$ cat config.mk
export PLATFORM = asap7
export DESIGN_NAME = adc_arbiter
export DESIGN_NICKNAME = d
export VERILOG_FILES = /design/src/rtl/adc_arb_pkg.sv /design/src/rtl/rr_arbiter.sv /design/src/rtl/adc_arbiter.sv
export SDC_FILE = /design/constraint.sdc
export NUM_CORES = 1
export LEC_CHECK = 0
export BUFFER_PORTS_ARGS = -buffer_cell BUFx2_ASAP7_75t_R
export CAP_MARGIN = 10
export CORE_MARGIN = 1
export CORE_UTILIZATION = 50
export CORNER = TC
export CTS_CLUSTER_DIAMETER = 5
export DETAILED_ROUTE_END_ITERATION = 10
export HOLD_SLACK_MARGIN = 2.0
export PLACE_DENSITY = 0.8
export SLEW_MARGIN = 25
export SYNTH_ARGS = -nofsm -noshare
export SYNTH_HDL_FRONTEND = slang
export SYNTH_SLANG_ARGS = --single-unit
$ cat constraint.sdc
# times in ps, capacitances in fF
create_clock -name clk -period 270 [get_ports clk]
set_clock_uncertainty 10 [all_clocks]
set_input_delay 54 -clock clk [delete_from_list [all_inputs] [get_ports clk]]
set_output_delay 54 -clock clk [all_outputs]
set_load 1 [all_outputs]
$ cat src/rtl/adc_arb_pkg.sv
// Shared ADC arbiter definitions: sample width from the ADC config and FSM state encodings.
package adc_arb_pkg;
  localparam int ADC_WIDTH = 12;

  typedef enum logic [1:0] {
    ST_IDLE     = 2'd0,
    ST_WAIT_ADC = 2'd1,
    ST_DELIVER  = 2'd2
  } arb_state_t;
endpackage

$ cat src/rtl/rr_arbiter.sv
// Round-robin selector: scans the request vector starting at the pointer, returns one-hot grant and index.
module rr_arbiter
  import adc_arb_pkg::*;
#(
  parameter  int NUM_REQ = 4,
  localparam int IW      = $clog2(NUM_REQ)
) (
  input  logic [NUM_REQ-1:0] i_req,
  input  logic [IW-1:0]      i_ptr,
  output logic [NUM_REQ-1:0] o_gnt,
  output logic [IW-1:0]      o_idx,
  output logic               o_any
);

  localparam logic [IW:0] NW = (IW+1)'(NUM_REQ);

  logic [IW:0]   w_sum;
  logic [IW-1:0] w_cand;
  logic          w_found;

  assign o_any = |i_req;

  always_comb begin
    o_gnt   = '0;
    o_idx   = '0;
    w_found = 1'b0;
    w_sum   = '0;
    w_cand  = '0;
    for (int i = 0; i < NUM_REQ; i++) begin
      // Pointer is always below NUM_REQ, so one subtraction performs the wrap.
      w_sum = {1'b0, i_ptr} + (IW+1)'(i);
      if (w_sum >= NW) w_sum = w_sum - NW;
      w_cand = w_sum[IW-1:0];
      if (!w_found && i_req[w_cand]) begin
        w_found       = 1'b1;
        o_gnt[w_cand] = 1'b1;
        o_idx         = w_cand;
      end
    end
  end

endmodule

$ cat src/rtl/adc_arbiter.sv
// Shares one ADC between NUM_REQ requesters, delivering only fresh samples (rising adc_d_valid).
// Optional response timeout enabled by defining ADC_ARB_TIMEOUT_EN.
module adc_arbiter
  import adc_arb_pkg::*;
#(
  parameter  int NUM_REQ        = 4,
  parameter  int TIMEOUT_CYCLES = 255,
  localparam int IW             = $clog2(NUM_REQ)
) (
  input  logic                 clk,
  input  logic                 rst,
  input  logic [NUM_REQ-1:0]   req_valid,
  output logic [NUM_REQ-1:0]   req_ready,
  output logic [NUM_REQ-1:0]   rsp_valid,
  input  logic [NUM_REQ-1:0]   rsp_ready,
  output logic [ADC_WIDTH-1:0] rsp_data,
  input  logic                 adc_d_valid,
  output logic                 adc_d_ready,
  input  logic [ADC_WIDTH-1:0] adc_value,
  output logic [IW-1:0]        grant_id,
  output logic                 busy,
  output logic                 timeout_err
);

  localparam logic [IW-1:0] LAST_IDX = IW'(NUM_REQ - 1);

  if (NUM_REQ < 2 || NUM_REQ > 8 || TIMEOUT_CYCLES < 1) begin : g_bad_params
    $error("adc_arbiter: NUM_REQ must be 2..8 and TIMEOUT_CYCLES at least 1");
  end

  arb_state_t           r_state;
  logic [IW-1:0]        r_ptr;
  logic [IW-1:0]        r_grant_id;
  logic [NUM_REQ-1:0]   r_req_ready;
  logic                 r_adc_q;
  logic [ADC_WIDTH-1:0] r_data;
  logic [NUM_REQ-1:0]   w_gnt;
  logic [IW-1:0]        w_idx;
  logic                 w_any;

  rr_arbiter #(.NUM_REQ(NUM_REQ)) u_rr (
    .i_req (req_valid),
    .i_ptr (r_ptr),
    .o_gnt (w_gnt),
    .o_idx (w_idx),
    .o_any (w_any)
  );

`ifdef ADC_ARB_TIMEOUT_EN
  localparam int            CW       = $clog2(TIMEOUT_CYCLES + 1);
  localparam logic [CW-1:0] LAST_CNT = CW'(TIMEOUT_CYCLES - 1);
  logic [CW-1:0] r_cnt;
  logic          r_timeout_err;
  assign timeout_err = r_timeout_err;
`else
  assign timeout_err = 1'b0;
`endif

  always_ff @(posedge clk) begin
    if (rst) begin
      r_state     <= ST_IDLE;
      r_ptr       <= '0;
      r_grant_id  <= '0;
      r_req_ready <= '0;
      // Any sample already pending at reset release counts as stale.
      r_adc_q     <= 1'b1;
`ifdef ADC_ARB_TIMEOUT_EN
      r_cnt         <= '0;
      r_timeout_err <= 1'b0;
`endif
    end else begin
      r_adc_q     <= adc_d_valid;
      r_req_ready <= '0;
`ifdef ADC_ARB_TIMEOUT_EN
      r_timeout_err <= 1'b0;
`endif
      case (r_state)
        ST_IDLE: begin
          if (w_any) begin
            r_grant_id  <= w_idx;
            r_req_ready <= w_gnt;
            r_ptr       <= (w_idx == LAST_IDX) ? '0 : w_idx + IW'(1);
            r_state     <= ST_WAIT_ADC;
          end
        end
        ST_WAIT_ADC: begin
          if (adc_d_valid && !r_adc_q) begin
            r_data  <= adc_value;
            r_state <= ST_DELIVER;
`ifdef ADC_ARB_TIMEOUT_EN
            r_cnt   <= '0;
`endif
          end
        end
        ST_DELIVER: begin
          if (rsp_ready[r_grant_id]) begin
            r_state <= ST_IDLE;
          end
`ifdef ADC_ARB_TIMEOUT_EN
          else if (r_cnt == LAST_CNT) begin
            r_state       <= ST_IDLE;
            r_timeout_err <= 1'b1;
          end else begin
            r_cnt <= r_cnt + CW'(1);
          end
`endif
        end
        default: r_state <= ST_IDLE;
      endcase
    end
  end

  assign req_ready   = r_req_ready;
  assign grant_id    = r_grant_id;
  assign busy        = (r_state != ST_IDLE);
  assign adc_d_ready = (r_state == ST_WAIT_ADC);
  assign rsp_valid   = (r_state == ST_DELIVER) ? (NUM_REQ'(1) << r_grant_id) : '0;
  assign rsp_data    = (r_state == ST_DELIVER) ? r_data : '0;

endmodule

# [After elaboration in Yosys (flattened, before gate mapping)]
# Index checks and enable logic that the tools add are counted.
[totals] reg_bits=23 inputBits=23 out_inout_bits=25 elab_cells=99
[classes] n_addsub=8 n_lt_le_gt_ge=13 n_eq_ne=6 shift=1 n_mux=40 n_bitwise=6 n_reduce_logical=19
[op_table] cell="2-to-1 mux 2 bit" n=12
[op_table] cell="2-to-1 mux 4 bit" n=5
[op_table] cell="less-than comparator 2 x 3 -> 1 bit (second input constant)" n=5
[op_table] cell="2-to-1 mux 1 bit" n=12
[op_table] cell="2-to-1 mux 12 bit" n=1
[op_table] cell="OR 4 bit" n=3
[op_table] cell="binary-select mux 1 bit (select 2 bit)" n=5
[op_table] cell=">= comparator 3 bit (second input constant)" n=3
[op_table] cell="demux 1 bit (select 2 bit)" n=4
[op_table] cell=">= comparator 2 x 1 -> 1 bit (second input constant)" n=4
[op_table] cell="logical AND 1 bit" n=8
[op_table] cell="subtractor 2 x 1 -> 2 bit (second input constant)" n=4
[op_table] cell="adder 2 x 2 -> 3 bit (second input constant)" n=2
[op_table] cell="case mux 2 bit (3 select lines)" n=1
[op_table] cell="AND reduction 3 bit" n=2
[op_table] cell="equality test 2 bit (second input constant)" n=2
[op_table] cell="logical NOT 1 bit" n=4
[op_table] cell="inequality test 2 x 1 -> 1 bit (second input constant)" n=2
[op_table] cell="OR reduction 4 bit" n=1
[op_table] cell="left shift 1 x 2 -> 4 bit (first input constant)" n=1
[op_table] cell="adder 2 x 1 -> 3 bit (second input constant)" n=1
[op_table] cell=">= comparator 2 x 3 -> 1 bit (second input constant)" n=1
[op_table] cell="inverter 1 bit" n=3
[op_table] cell="OR reduction 3 bit" n=1
[op_table] cell="other kinds (6)" n=6

# [Logic depth before layout (Yosys ltp)]
# Gate-level depths: netlist of run 1.
[depth] ltp_word=16 ltp_mapped=7 ltp_nobuf=5

# [Modules after synthesis]
# A second synthesis of run 1 with hierarchy kept.
[unflattened] hier_cells=147 area_unflattened_um2=18.633
[by_module_without_submodules] module="adc_arbiter" instances=1 cells_per_inst=118 area_per_inst_um2=15.396 seq_area_each_um2=6.707
[by_module_without_submodules] module="rr_arbiter" instances=1 cells_per_inst=29 area_per_inst_um2=3.237 seq_area_each_um2=0.000

# [Worst setup path before layout of run 1]
# Ideal clock, no wire load.
[synth_timing] path_type="flip-flop to flip-flop" start="register r_ptr[1]" end="register r_req_ready[1], in the netlist req_ready[1]" setup_ps=16.4 arrival_time_ps=219.6 required_time_ps=243.6 setup_slack_ps=24.0 path_stages_with_launch=7 n_path_buf=1 synth_period_minus_slack_ps=246.0 path_cell_list="DFFHQNx1 > INVx1 > AO21x1 > AO221x1 > BUFx6f > OR4x1 > INVx2"
[synth_via] elab_chain_len=14 elab_cells_between_ends=59 cone_classes="7 x add/sub; 12 x order compare; 27 x mux; 3 x bitwise; 10 x reduce/logical"
[synth_lines] item="start: declaration" line="adc_arbiter.sv:32" text="logic [IW-1:0] r_ptr;"
[synth_lines] item="start signal: assignment" line="adc_arbiter.sv:82" text="r_ptr <= (w_idx == LAST_IDX) ? '0 : w_idx + IW'(1);"
[synth_lines] item="parallel branches: the longest is 13 deep, another holds adder 2 x 1 -> 3 bit"
[synth_lines] item="2-to-1 mux 4 bit *" line="rr_arbiter.sv:34" text="if (!w_found && i_req[w_cand]) begin"
[synth_lines] item="end signal: assignment" line="adc_arbiter.sv:81" text="r_req_ready <= w_gnt;"
[synth_lines] item="end: declaration" line="adc_arbiter.sv:34" text="logic [NUM_REQ-1:0] r_req_ready;"
# Mark *: on every way between the ends. The select of a mux whose other input is x is not followed.
# A chain may end at the register's enable or synchronous reset.

# [Worst setup path in the final report of run 1]
[layout_timing] start="register r_state[1]" end="output port rsp_data[6]"
[layout_via] elab_chain_len=2
[layout_lines] item="start: declaration" line="adc_arbiter.sv:31" text="arb_state_t r_state;"
[layout_lines] item="start signal: assignment" line="adc_arbiter.sv:61" text="r_state <= ST_IDLE;"
[layout_lines] item="start signal: assignment" line="adc_arbiter.sv:83" text="r_state <= ST_WAIT_ADC;"
[layout_lines] item="start signal: assignment" line="adc_arbiter.sv:89" text="r_state <= ST_DELIVER;"
[layout_lines] item="equality test 2 bit" line="adc_arbiter.sv:118" text="assign rsp_data = (r_state == ST_DELIVER) ? r_data : '0;"
[layout_lines] item="2-to-1 mux 12 bit" line="adc_arbiter.sv:118"
[layout_lines] item="end: declaration" line="adc_arbiter.sv:16" text="output logic [ADC_WIDTH-1:0] rsp_data,"
# No other way between the ends.

==> metrics.txt, run 1 <==
die width=around 7.8 microns; Via density=approximately 5.8; startpoint types=flop; Seq. cell area=around 6.7 sq um; M3 Use GR=between 10% and 20%; CTS Sinks=23; I/O pin total=48; wire per inst=approximately 1.4 microns; routing usage on M2=roughly 13%; fraction of layout cells with a size suffix above 1=between 40% and 50%; fin util=between 60 and 70%; share of synthesized registers carrying an async set or reset=0%; Netlist Area Pre-Place=16.8 sq um; WS Path Type=flop to primary output; Initial Util=just over 50%; post-synthesis cell type count=29; RSZ-0062 raised after global routing=yes; clock latency on the worst-skew pair=~48 ps; DPL Wire Length=239 microns; drt drc=0; top-count cell post-synth=DFFHQNx1; Post-synth top cells=23 x DFFHQNx1, 19 x NAND2x1, 15 x OA21x2; multi-input logic area=a little under 9 sq um; min Tclk post-route=around 280 ps; H-Tree Depth=1; drt pass-1 iters=2; max-slew violations=0; Die ar.=between 60 and 70 sq um; synth warn=1; Clock Path Buffers=2; M4 usage=between 2 and 2.5%; CTS clk-pin slew, worst paths=slightly below 40 ps; CTS root buf=BUFx2; die height=slightly below 8 microns; Power Density=12000 mW/mm^2; first-pass GRT wire length=between 400 and 500 microns; hold_ws=9.94 ps; main flop type after synthesis=DFFHQNx1; Net Count, Synth=about 160; Achievable Freq=3.62 GHz; failing checks=setup timing; Finish-stage setup viols=13; crit share post-route=102%; Arr. time, crit path=213 ps; Worst EP required=about 200 ps; vias in the first global route=1192; FF+latch count, synth=23; Vias=1296; Worst Tran Pin Value=about 60 ps; CTS Buf Count=3; sequential share of the synthesized area=about two fifths; global routing's busiest layer=M2; area grow syn2layout=33.0%; Fillers=roughly 180; Port Buffers=between 40 and 50; drt total wl=~310 microns; largest area contributor in the netlist=DFFHQNx1; relative slew slack=between 80% and 90%; nets=207; Max-Cap Viols=0; CTS tree=done; status=complete, but fails checks; Tot GR Track Use=approximately 6.0%; Synth top area share=around two fifths; core area=about 32 sq um; cells after synthesis=between 100 and 150; critical path peak fanout=13; PnR worst setup slack=-6.56 ps; Post-Syn Area per Cell=roughly 0.13 sq um; worst vdd ir=0.00853 V; top cells by area in the synthesized netlist=DFFHQNx1 40%, NAND2x1 9.9%, OA21x2 9.1%, NOR2x1 7.3%, OA211x2 4.2%; total grt overflow=0; Routed Antenna Nets=0; leak pwr=between 20 and 25 nW; Placer Congestion=slightly below 0.5; largest net degree at the start of global routing=20; Setup crit end kind=primary output; min-delay worst type=primary input to flop; Fin. Hold Viols=0; 1st-iter DRT viols=11; ANT cells=0; Hold Buf Count CTS=0; Rows=21
==> worst max-delay path, stage by stage (launching register included) <==
cell and delay (ps):
DFFHQNx1 62, INVx1 16, NAND2x1 18, BUFx6f 29, NOR2x1 13, BUFx2 21
==> worst paths after layout <==
check | to | depth (start not counted) | from | slack [ps]
max reg2reg | req_ready[1] | 5 | r_ptr[1] | 6
min reg2reg | r_data[5] | 2 | r_data[5] | 56
max | rsp_data[6] | 5 | r_state[1] | -7
min | grant_id[0] | 2 | rst | 10
==> cell usage in the layout, fill, tap and decap left out, types with 2 or more instances in the layout <==
master     n
AO21x1     4
BUFx2     35
AND3x1     6
DFFHQNx1  23
BUFx6f     6
BUFx3     16
OA21x2    15
NOR2x1    14
OR4x1      2
AND2x2     4
INVx1     14
NAND2x1   19
OR2x2      2
OA211x2    6
==> sequential cells by signal, indices dropped and copies added (netlist names) <==
signal / count
grant_id: 2
r_data: 12
req_ready: 4
r_state: 2
r_adc_q: 1
r_ptr: 2
==> power breakdown <==
part	total (mW)	switching (mW)	internal [mW]
logic	0.0684	0.0272	0.0412
clock network	0.0569	0.0299	0.0270
registers	0.142	0.0154	0.127
total	0.267	0.0725	0.195
==> per-layer routing <==
layer / vias up / routed length [microns]
M6: 0 / 0
M5: 0 / 24
M1: 530 / -
M3: 78 / 144
M2: 658 / 110
M4: 30 / 29
M7: - / 0
==> stage by stage <==
| stage | power (mW) | cells | setup slack [ps] | instance area (sq um) | setup TNS, ps |
|---|---|---|---|---|---|
| after floorplan | 0.199 | 133 | 24.0 | 16.8 | 0 |
| after global placement | 0.211 | 218 | 15.7 | 21.2 | 0 |
| after global routing | 0.274 | 225 | -15.5 | 22.4 | -174 |
| after detailed placement | 0.212 | 218 | 10.0 | 21.2 | 0 |
| after CTS | 0.267 | 224 | -5.39 | 22.0 | -39.4 |
| final | 0.267 | 225 | -6.56 | 22.4 | -54.6 |
==> timing repair <==
action / 4_1_cts / 5_1_grt
gates resized for setup: 13 / 9
setup endpoints to repair: 13 / 17
setup buffers: 2 / 1
==> layout make-up <==
type                            instances  area share (%)
Sequential cell                        23            30.0
Tap cell                               42            5.48
Multi-Input combinational cell         86            38.8
Clock buffer                            4            1.89
Inverter                               15            3.00
Tie cell                                1           0.196
Timing Repair Buffer                   54            20.6
==> cells by family after synthesis <==
family          Yosys count  synth area share, %
flops                    23                 39.9
other cells               1                0.260
buf+inv                  23                 8.59
simple gates             53                 29.1
xor+xnor                  1                 1.04
compound gates           32                 21.2
Power figures use the tool's default switching activity.
==> run 2: changes to the inputs <==
MAX_ROUTING_LAYER = M5   (was not set)
==> run 2 against run 1 <==
  * The run still ends with setup timing unresolved
  * Hold slack gained 1.7 ps
  * First-iteration DRC count shrank 82%
  * Clock power shrank 22%
  * Final area grew 1.1%
  * Critical path depth is the same
  * Non-clock buffer count grew 2
  * Combinational power grew 0.9%
  * Largest cell class unchanged
  * Largest power group unchanged
==> metrics.txt, run 2 (synthesis results as in run 1) <==
nets=209 (was 207); max reg flops=12 (unchanged); Clock Path Buffers=2 (unchanged); CTS Buf Count=3 (unchanged); Power, Total=0.256 mW (was 0.267 mW); Placed Area=21.2 sq um (unchanged); DPL Wire Length=251 microns (was 239 microns); Seq. cell area=6.71 sq um (unchanged); Power Density=11300 mW/mm^2 (was 12000 mW/mm^2); M3 WL=160 microns (was 144 microns); most frequent cells in the layout=34 x BUFx2, 23 x DFFHQNx1, 19 x NAND2x1, 19 x BUFx3, 15 x OA21x2 (was 35 x BUFx2, 23 x DFFHQNx1, 19 x NAND2x1); vias in the first global route=1277 (was 1192); Placer Congestion=0.537 (was 0.481); Routed Antenna Nets=0 (unchanged); Pint=0.183 mW (was 0.195 mW); area grow syn2layout=34.4% (was 33.0%); drt drc=0 (unchanged); largest net degree at the start of global routing=20 (unchanged); PnR worst setup slack=-5.05 ps (was -6.56 ps); wire per inst=1.45 microns (was 1.37 microns); CTS tree=done (unchanged); Finish-stage setup viols=13 (unchanged); part of the power in registers=55.8% (was 53.1%); leak pwr=21.7 nW (was 21.0 nW); multi-input logic area=8.79 sq um (was 8.68 sq um); Fillers=167 (was 175); Fin. Hold Viols=0 (unchanged); startpoint types=flop (unchanged); Combinational Power Share=27.0% (was 25.6%); min Tclk post-route=275 ps (was 277 ps); max-slew violations=0 (unchanged); Most flops, register=r_data (unchanged); fin util=69.6% (was 68.9%); Worst EP required=206 ps (about the same); final instance area=22.6 sq um (was 22.4 sq um); Port Buffers=46 (unchanged); die height=7.80 microns (unchanged); Tot GR Track Use=8.31% (was 6.03%); Die ar.=60.8 sq um (unchanged); min-delay worst type=primary input to flop (unchanged); Max-Cap Viols=0 (unchanged); Via density=5.76 (about the same); status=complete, but fails checks (unchanged); Setup crit end kind=primary output (unchanged); first-pass GRT wire length=506 microns (was 479 microns); Clock Power Share=17.2% (was 21.3%); Initial Util=51.8% (unchanged); ANT cells=0 (unchanged); switching fraction of total power=28.4% (was 27.1%); drt total wl=329 microns (was 308 microns); clock latency on the worst-skew pair=47 ps (was 48 ps); Achievable Freq=3.64 GHz (was 3.62 GHz); fraction of layout cells with a size suffix above 1=50.3% (was 48.6%); CTS clk-pin slew, worst paths=37 ps (was 39 ps); failing checks=setup timing (unchanged); drt pass-1 iters=2 (unchanged); total grt overflow=0 (unchanged); WS Path Type=flop to primary output (unchanged); CTS root buf=BUFx2 (unchanged); die width=7.80 microns (unchanged); Vias=1307 (was 1296); Worst Tran Pin Value=59.1 ps (was 61.1 ps); critical path peak fanout=7 (was 13); 1st-iter DRT viols=2 (was 11); M2 wire length=122 microns (was 110 microns); worst vdd ir=0.00826 V (was 0.00853 V); routed wl M4=21 microns (was 29 microns); I/O pin total=48 (unchanged); crit share post-route=102% (about the same); Arr. time, crit path=211 ps (was 213 ps); Hold Buf Count CTS=0 (unchanged); RSZ-0062 raised after global routing=yes (unchanged); CTS Sinks=23 (unchanged); H-Tree Depth=1 (unchanged); commonest non-fill, non-tap cell in the layout=BUFx2 (unchanged); Rows=21 (unchanged); core area=32.5 sq um (unchanged); relative slew slack=81.5% (was 80.9%); pre-CTS setup slack=11.3 ps (was 10.0 ps); NetSw=0.0727 mW (was 0.0725 mW); setup tns final=-44.2 ps (was -54.6 ps)
==> run 2: changes by cell type in the layout (fill, tap and decap cells not counted) <==
cell	change
BUFx3	+3
NOR2x1	-2
NOR2x2	+2
BUFx10	-1
BUFx2	-1
BUFx6f	+1
==> run 2: what timing repair did <==
action / CTS / global route
setup buffers: 2 / 2
endpoints found under the setup margin: 15 / 16
resized for setup: 15 / 13
cloned: 0 / 1
==> run 2: per-stage QoR <==
stage,cells,hold WS [ps]
after global routing,227,9.66
final,227,11.6
after global placement,218,57.4
after CTS,224,10.4
after floorplan,133,45.9
after detailed placement,218,57.6
==> run 2: worst paths after layout <==
kind,from,endpoint,slack (ps),cells after the start
setup / recovery,r_state[1],rsp_data[7],-5,5
hold / removal,rst,grant_id[0],12,2
setup reg to reg,r_ptr[1],req_ready[1],7,5
hold reg to reg,r_data[1],r_data[1],56,2
==> run 2: metal layers <==
| layer | track usage (%) | part of all wire [%] | vias up |
|---|---|---|---|
| M1 | - | - | 534 |
| M2 | 12.9 | 37 | 679 |
| M3 | 13.3 | 49 | 64 |
| M4 | 1.61 | 6.4 | 30 |
| M5 | 3.20 | 7.3 | 0 |
| M6 | - | 0 | 0 |
| M7 | - | 0 | - |
==> run 2: final cells by class <==
class                      instances  share of cell area [%]
tap                               42                    5.42
sequential                        23                    29.7
clock buffer                       4                    1.29
tie                                1                   0.194
inverter                          15                    2.97
timing repair buffer              56                    21.5
multi-input combinational         86                    38.9
==> run 2: critical path, cell delays in order (launching register included) <==
cell      delay (ps)
DFFHQNx1          62
INVx1             16
NAND2x1           24
BUFx6f            28
NOR2x1            12
BUFx3             20
==> run 2: power groups by stage <==
stage / clock network (mW) / logic (mW) / registers (mW)
after detailed placement: 0 / 0.0658 / 0.146
after global placement: 0 / 0.0647 / 0.146
after CTS: 0.0449 / 0.0672 / 0.142
after global routing: 0.0472 / 0.0718 / 0.144
after floorplan: 0 / 0.0539 / 0.145
final: 0.0441 / 0.0690 / 0.143
==> run 3: changes to the inputs <==
CORE_UTILIZATION = 45   (was 50)
PLACE_DENSITY = 0.77   (was 0.8)
SLEW_MARGIN = 30   (was 25)
clock period = 251 ps   (was 270 ps; I/O delays follow)
==> run 3 against run 2 <==
  * Global-route usage down 0.40 points
  * The flow still finishes with violations (setup timing)
  * Largest cell class unchanged
  * Clock-buffer cell count did not move
  * Final area grew 2.8%
  * Non-clock buffer count rose by 3
  * Routed wire length grew 1.8%
  * Sequential power up 6%
==> metrics.txt, run 3 (synthesis results as in run 1) <==
max reg flops=12 (unchanged); failing checks=setup timing (unchanged); Worst EP required=191 ps (was 206 ps); I/O pin total=48 (unchanged); commonest non-fill, non-tap cell in the layout=BUFx2 (unchanged); startpoint types=flop (unchanged); part of the power in registers=51.5% (was 55.8%); 1st-iter DRT viols=14 (was 2); leak pwr=22.0 nW (was 21.7 nW); H-Tree Depth=1 (unchanged); ANT cells=0 (unchanged); Placer Congestion=0.530 (was 0.537); setup tns final=-222 ps (was -44.2 ps); Levels on crit path=5 (unchanged); Max-Cap Viols=0 (unchanged); min-delay worst type=primary input to flop (unchanged); vias in the first global route=1303 (was 1277); Pint=0.214 mW (was 0.183 mW); nets=214 (was 209); cell family with most CP delay=buffers and inverters (unchanged); Routed Antenna Nets=0 (unchanged); die width=8.11 microns (was 7.80 microns); fraction of layout cells with a size suffix above 1=52.1% (was 50.3%); Achievable Freq=around 3.7 GHz; Via density=5.69 (was 5.76); slowest CP cell=DFFHQNx1 (unchanged); Clock Path Buffers=2 (unchanged); Finish-stage setup viols=16 (was 13); die height=8.11 microns (was 7.80 microns); Arr. time, crit path=209 ps (was 211 ps); switching fraction of total power=27.4% (was 28.4%); most frequent cells in the layout=31 x BUFx2, 26 x BUFx3, 23 x DFFHQNx1 (was 34 x BUFx2, 23 x DFFHQNx1, 19 x NAND2x1, 19 x BUFx3, 15 x OA21x2); NetSw=0.0805 mW (was 0.0727 mW); Min-Delay Path Depth=2 (unchanged); CTS root buf=BUFx2 (unchanged); Initial Util=46.8% (was 51.8%); Combinational Power Share=27.6% (was 27.0%); largest net degree at the start of global routing=25 (was 20); RSZ-0062 raised after global routing=yes (unchanged); CTS Buf Count=3 (unchanged); Clock Power Share=21.0% (was 17.2%); Hold Buf Count CTS=0 (unchanged); CTS Sinks=23 (unchanged); Port Buffers=46 (unchanged); drt drc=0 (unchanged); min Tclk post-route=269 ps; DPL Wire Length=253 microns (was 251 microns); WS Path Type=flop to primary output (unchanged); PnR worst setup slack=-18.5 ps (was -5.05 ps); crit share post-route=107%; worst vdd ir=0.00378 V (was 0.00826 V); Most flops, register=r_data (unchanged); Buf/Inv on CP=3 (unchanged); area grow syn2layout=38.2% (was 34.4%); Power Density=12700 mW/mm^2 (was 11300 mW/mm^2); Layout Cells excl Fill=234 (was 227); relative slew slack=73.1% (was 81.5%); delay of the slowest critical-path stage=61 ps (was 62 ps); Rows=22 (was 21); Fin. Hold Viols=0 (unchanged); R2R depth=6 (was 5); max-slew violations=0 (unchanged); Vias=1332 (was 1307); clock latency on the worst-skew pair=49 ps (was 47 ps); critical path peak fanout=13 (was 7); Setup crit end kind=primary output (unchanged); total grt overflow=0 (unchanged); wire per inst=1.43 microns (was 1.45 microns); CP Cell Sequence=INVx1 -> NAND2x1 -> BUFx6f -> NOR2x1 -> BUFx3 (unchanged); pre-CTS setup slack=1.89 ps (was 11.3 ps); placed insts=221 (was 218); Die ar.=65.8 sq um (was 60.8 sq um); Tot GR Track Use=7.91% (was 8.31%); CTS clk-pin slew, worst paths=39 ps (was 37 ps); core area=35.9 sq um (was 32.5 sq um); CTS tree=done (unchanged); drt pass-1 iters=2 (unchanged); drt total wl=335 microns (was 329 microns); Worst Tran Pin Value=86.1 ps (was 59.1 ps); status=complete, but fails checks (unchanged); first-pass GRT wire length=533 microns (was 506 microns)
-- run 3: cell type report --
| type | instances | area (sq um) |
|---|---|---|
| fill | 203 | 12.7 |
| multi-input combinational | 88 | 9.04 |
| sequential | 23 | 6.71 |
| timing repair buffer | 59 | 5.04 |
| tap | 44 | 1.28 |
| inverter | 15 | 0.685 |
| clock buffer | 4 | 0.423 |
| tie | 1 | 0.0437 |
-- run 3: metrics by stage --
step	area, sq um	total power, mW	util [%]	hold WS (ps)
after global placement	21.3	0.228	59.3	57.2
after CTS	22.5	0.292	62.7	5.13
final	23.2	0.294	64.7	5.53
after detailed placement	21.3	0.230	59.3	57.6
after floorplan	16.8	0.214	-	42.1
after global routing	23.2	0.303	64.7	2.98
-- run 3: worst paths after layout --
kind / start / end / slack, ps
setup / recovery: r_state[1] / rsp_data[1] / -18
hold / removal: rst / grant_id[0] / 6
setup reg to reg: r_state[0] / r_data[8] / 7
hold reg to reg: r_data[4] / r_data[4] / 56
-- run 3: timing repair --
item                                    in CTS  in global routing
endpoints found under the setup margin      16                 30
endpoints found under the hold margin        0                  0
setup buffers                                5                  2
pin swaps                                    2                  3
gates cloned                                 0                  2
resized for setup                           19                 10
-- run 3: power groups by stage --
stage	Clock (mW)	Sequential [mW]	Combinational [mW]
after floorplan	0	0.156	0.0580
after CTS	0.0626	0.151	0.0780
final	0.0616	0.151	0.0812
after detailed placement	0	0.157	0.0731
after global routing	0.0657	0.152	0.0851
after global placement	0	0.157	0.0719
-- run 3: layer usage --
| layer | global-route usage, % | up-vias | wire length [microns] |
|---|---|---|---|
| M5 | 2.42 | 0 | 18 |
| M2 | 13.8 | 693 | 141 |
| M4 | 1.69 | 25 | 20 |
| M7 | - | - | 0 |
| M6 | - | 0 | 0 |
| M1 | - | 547 | - |
| M3 | 11.7 | 67 | 155 |
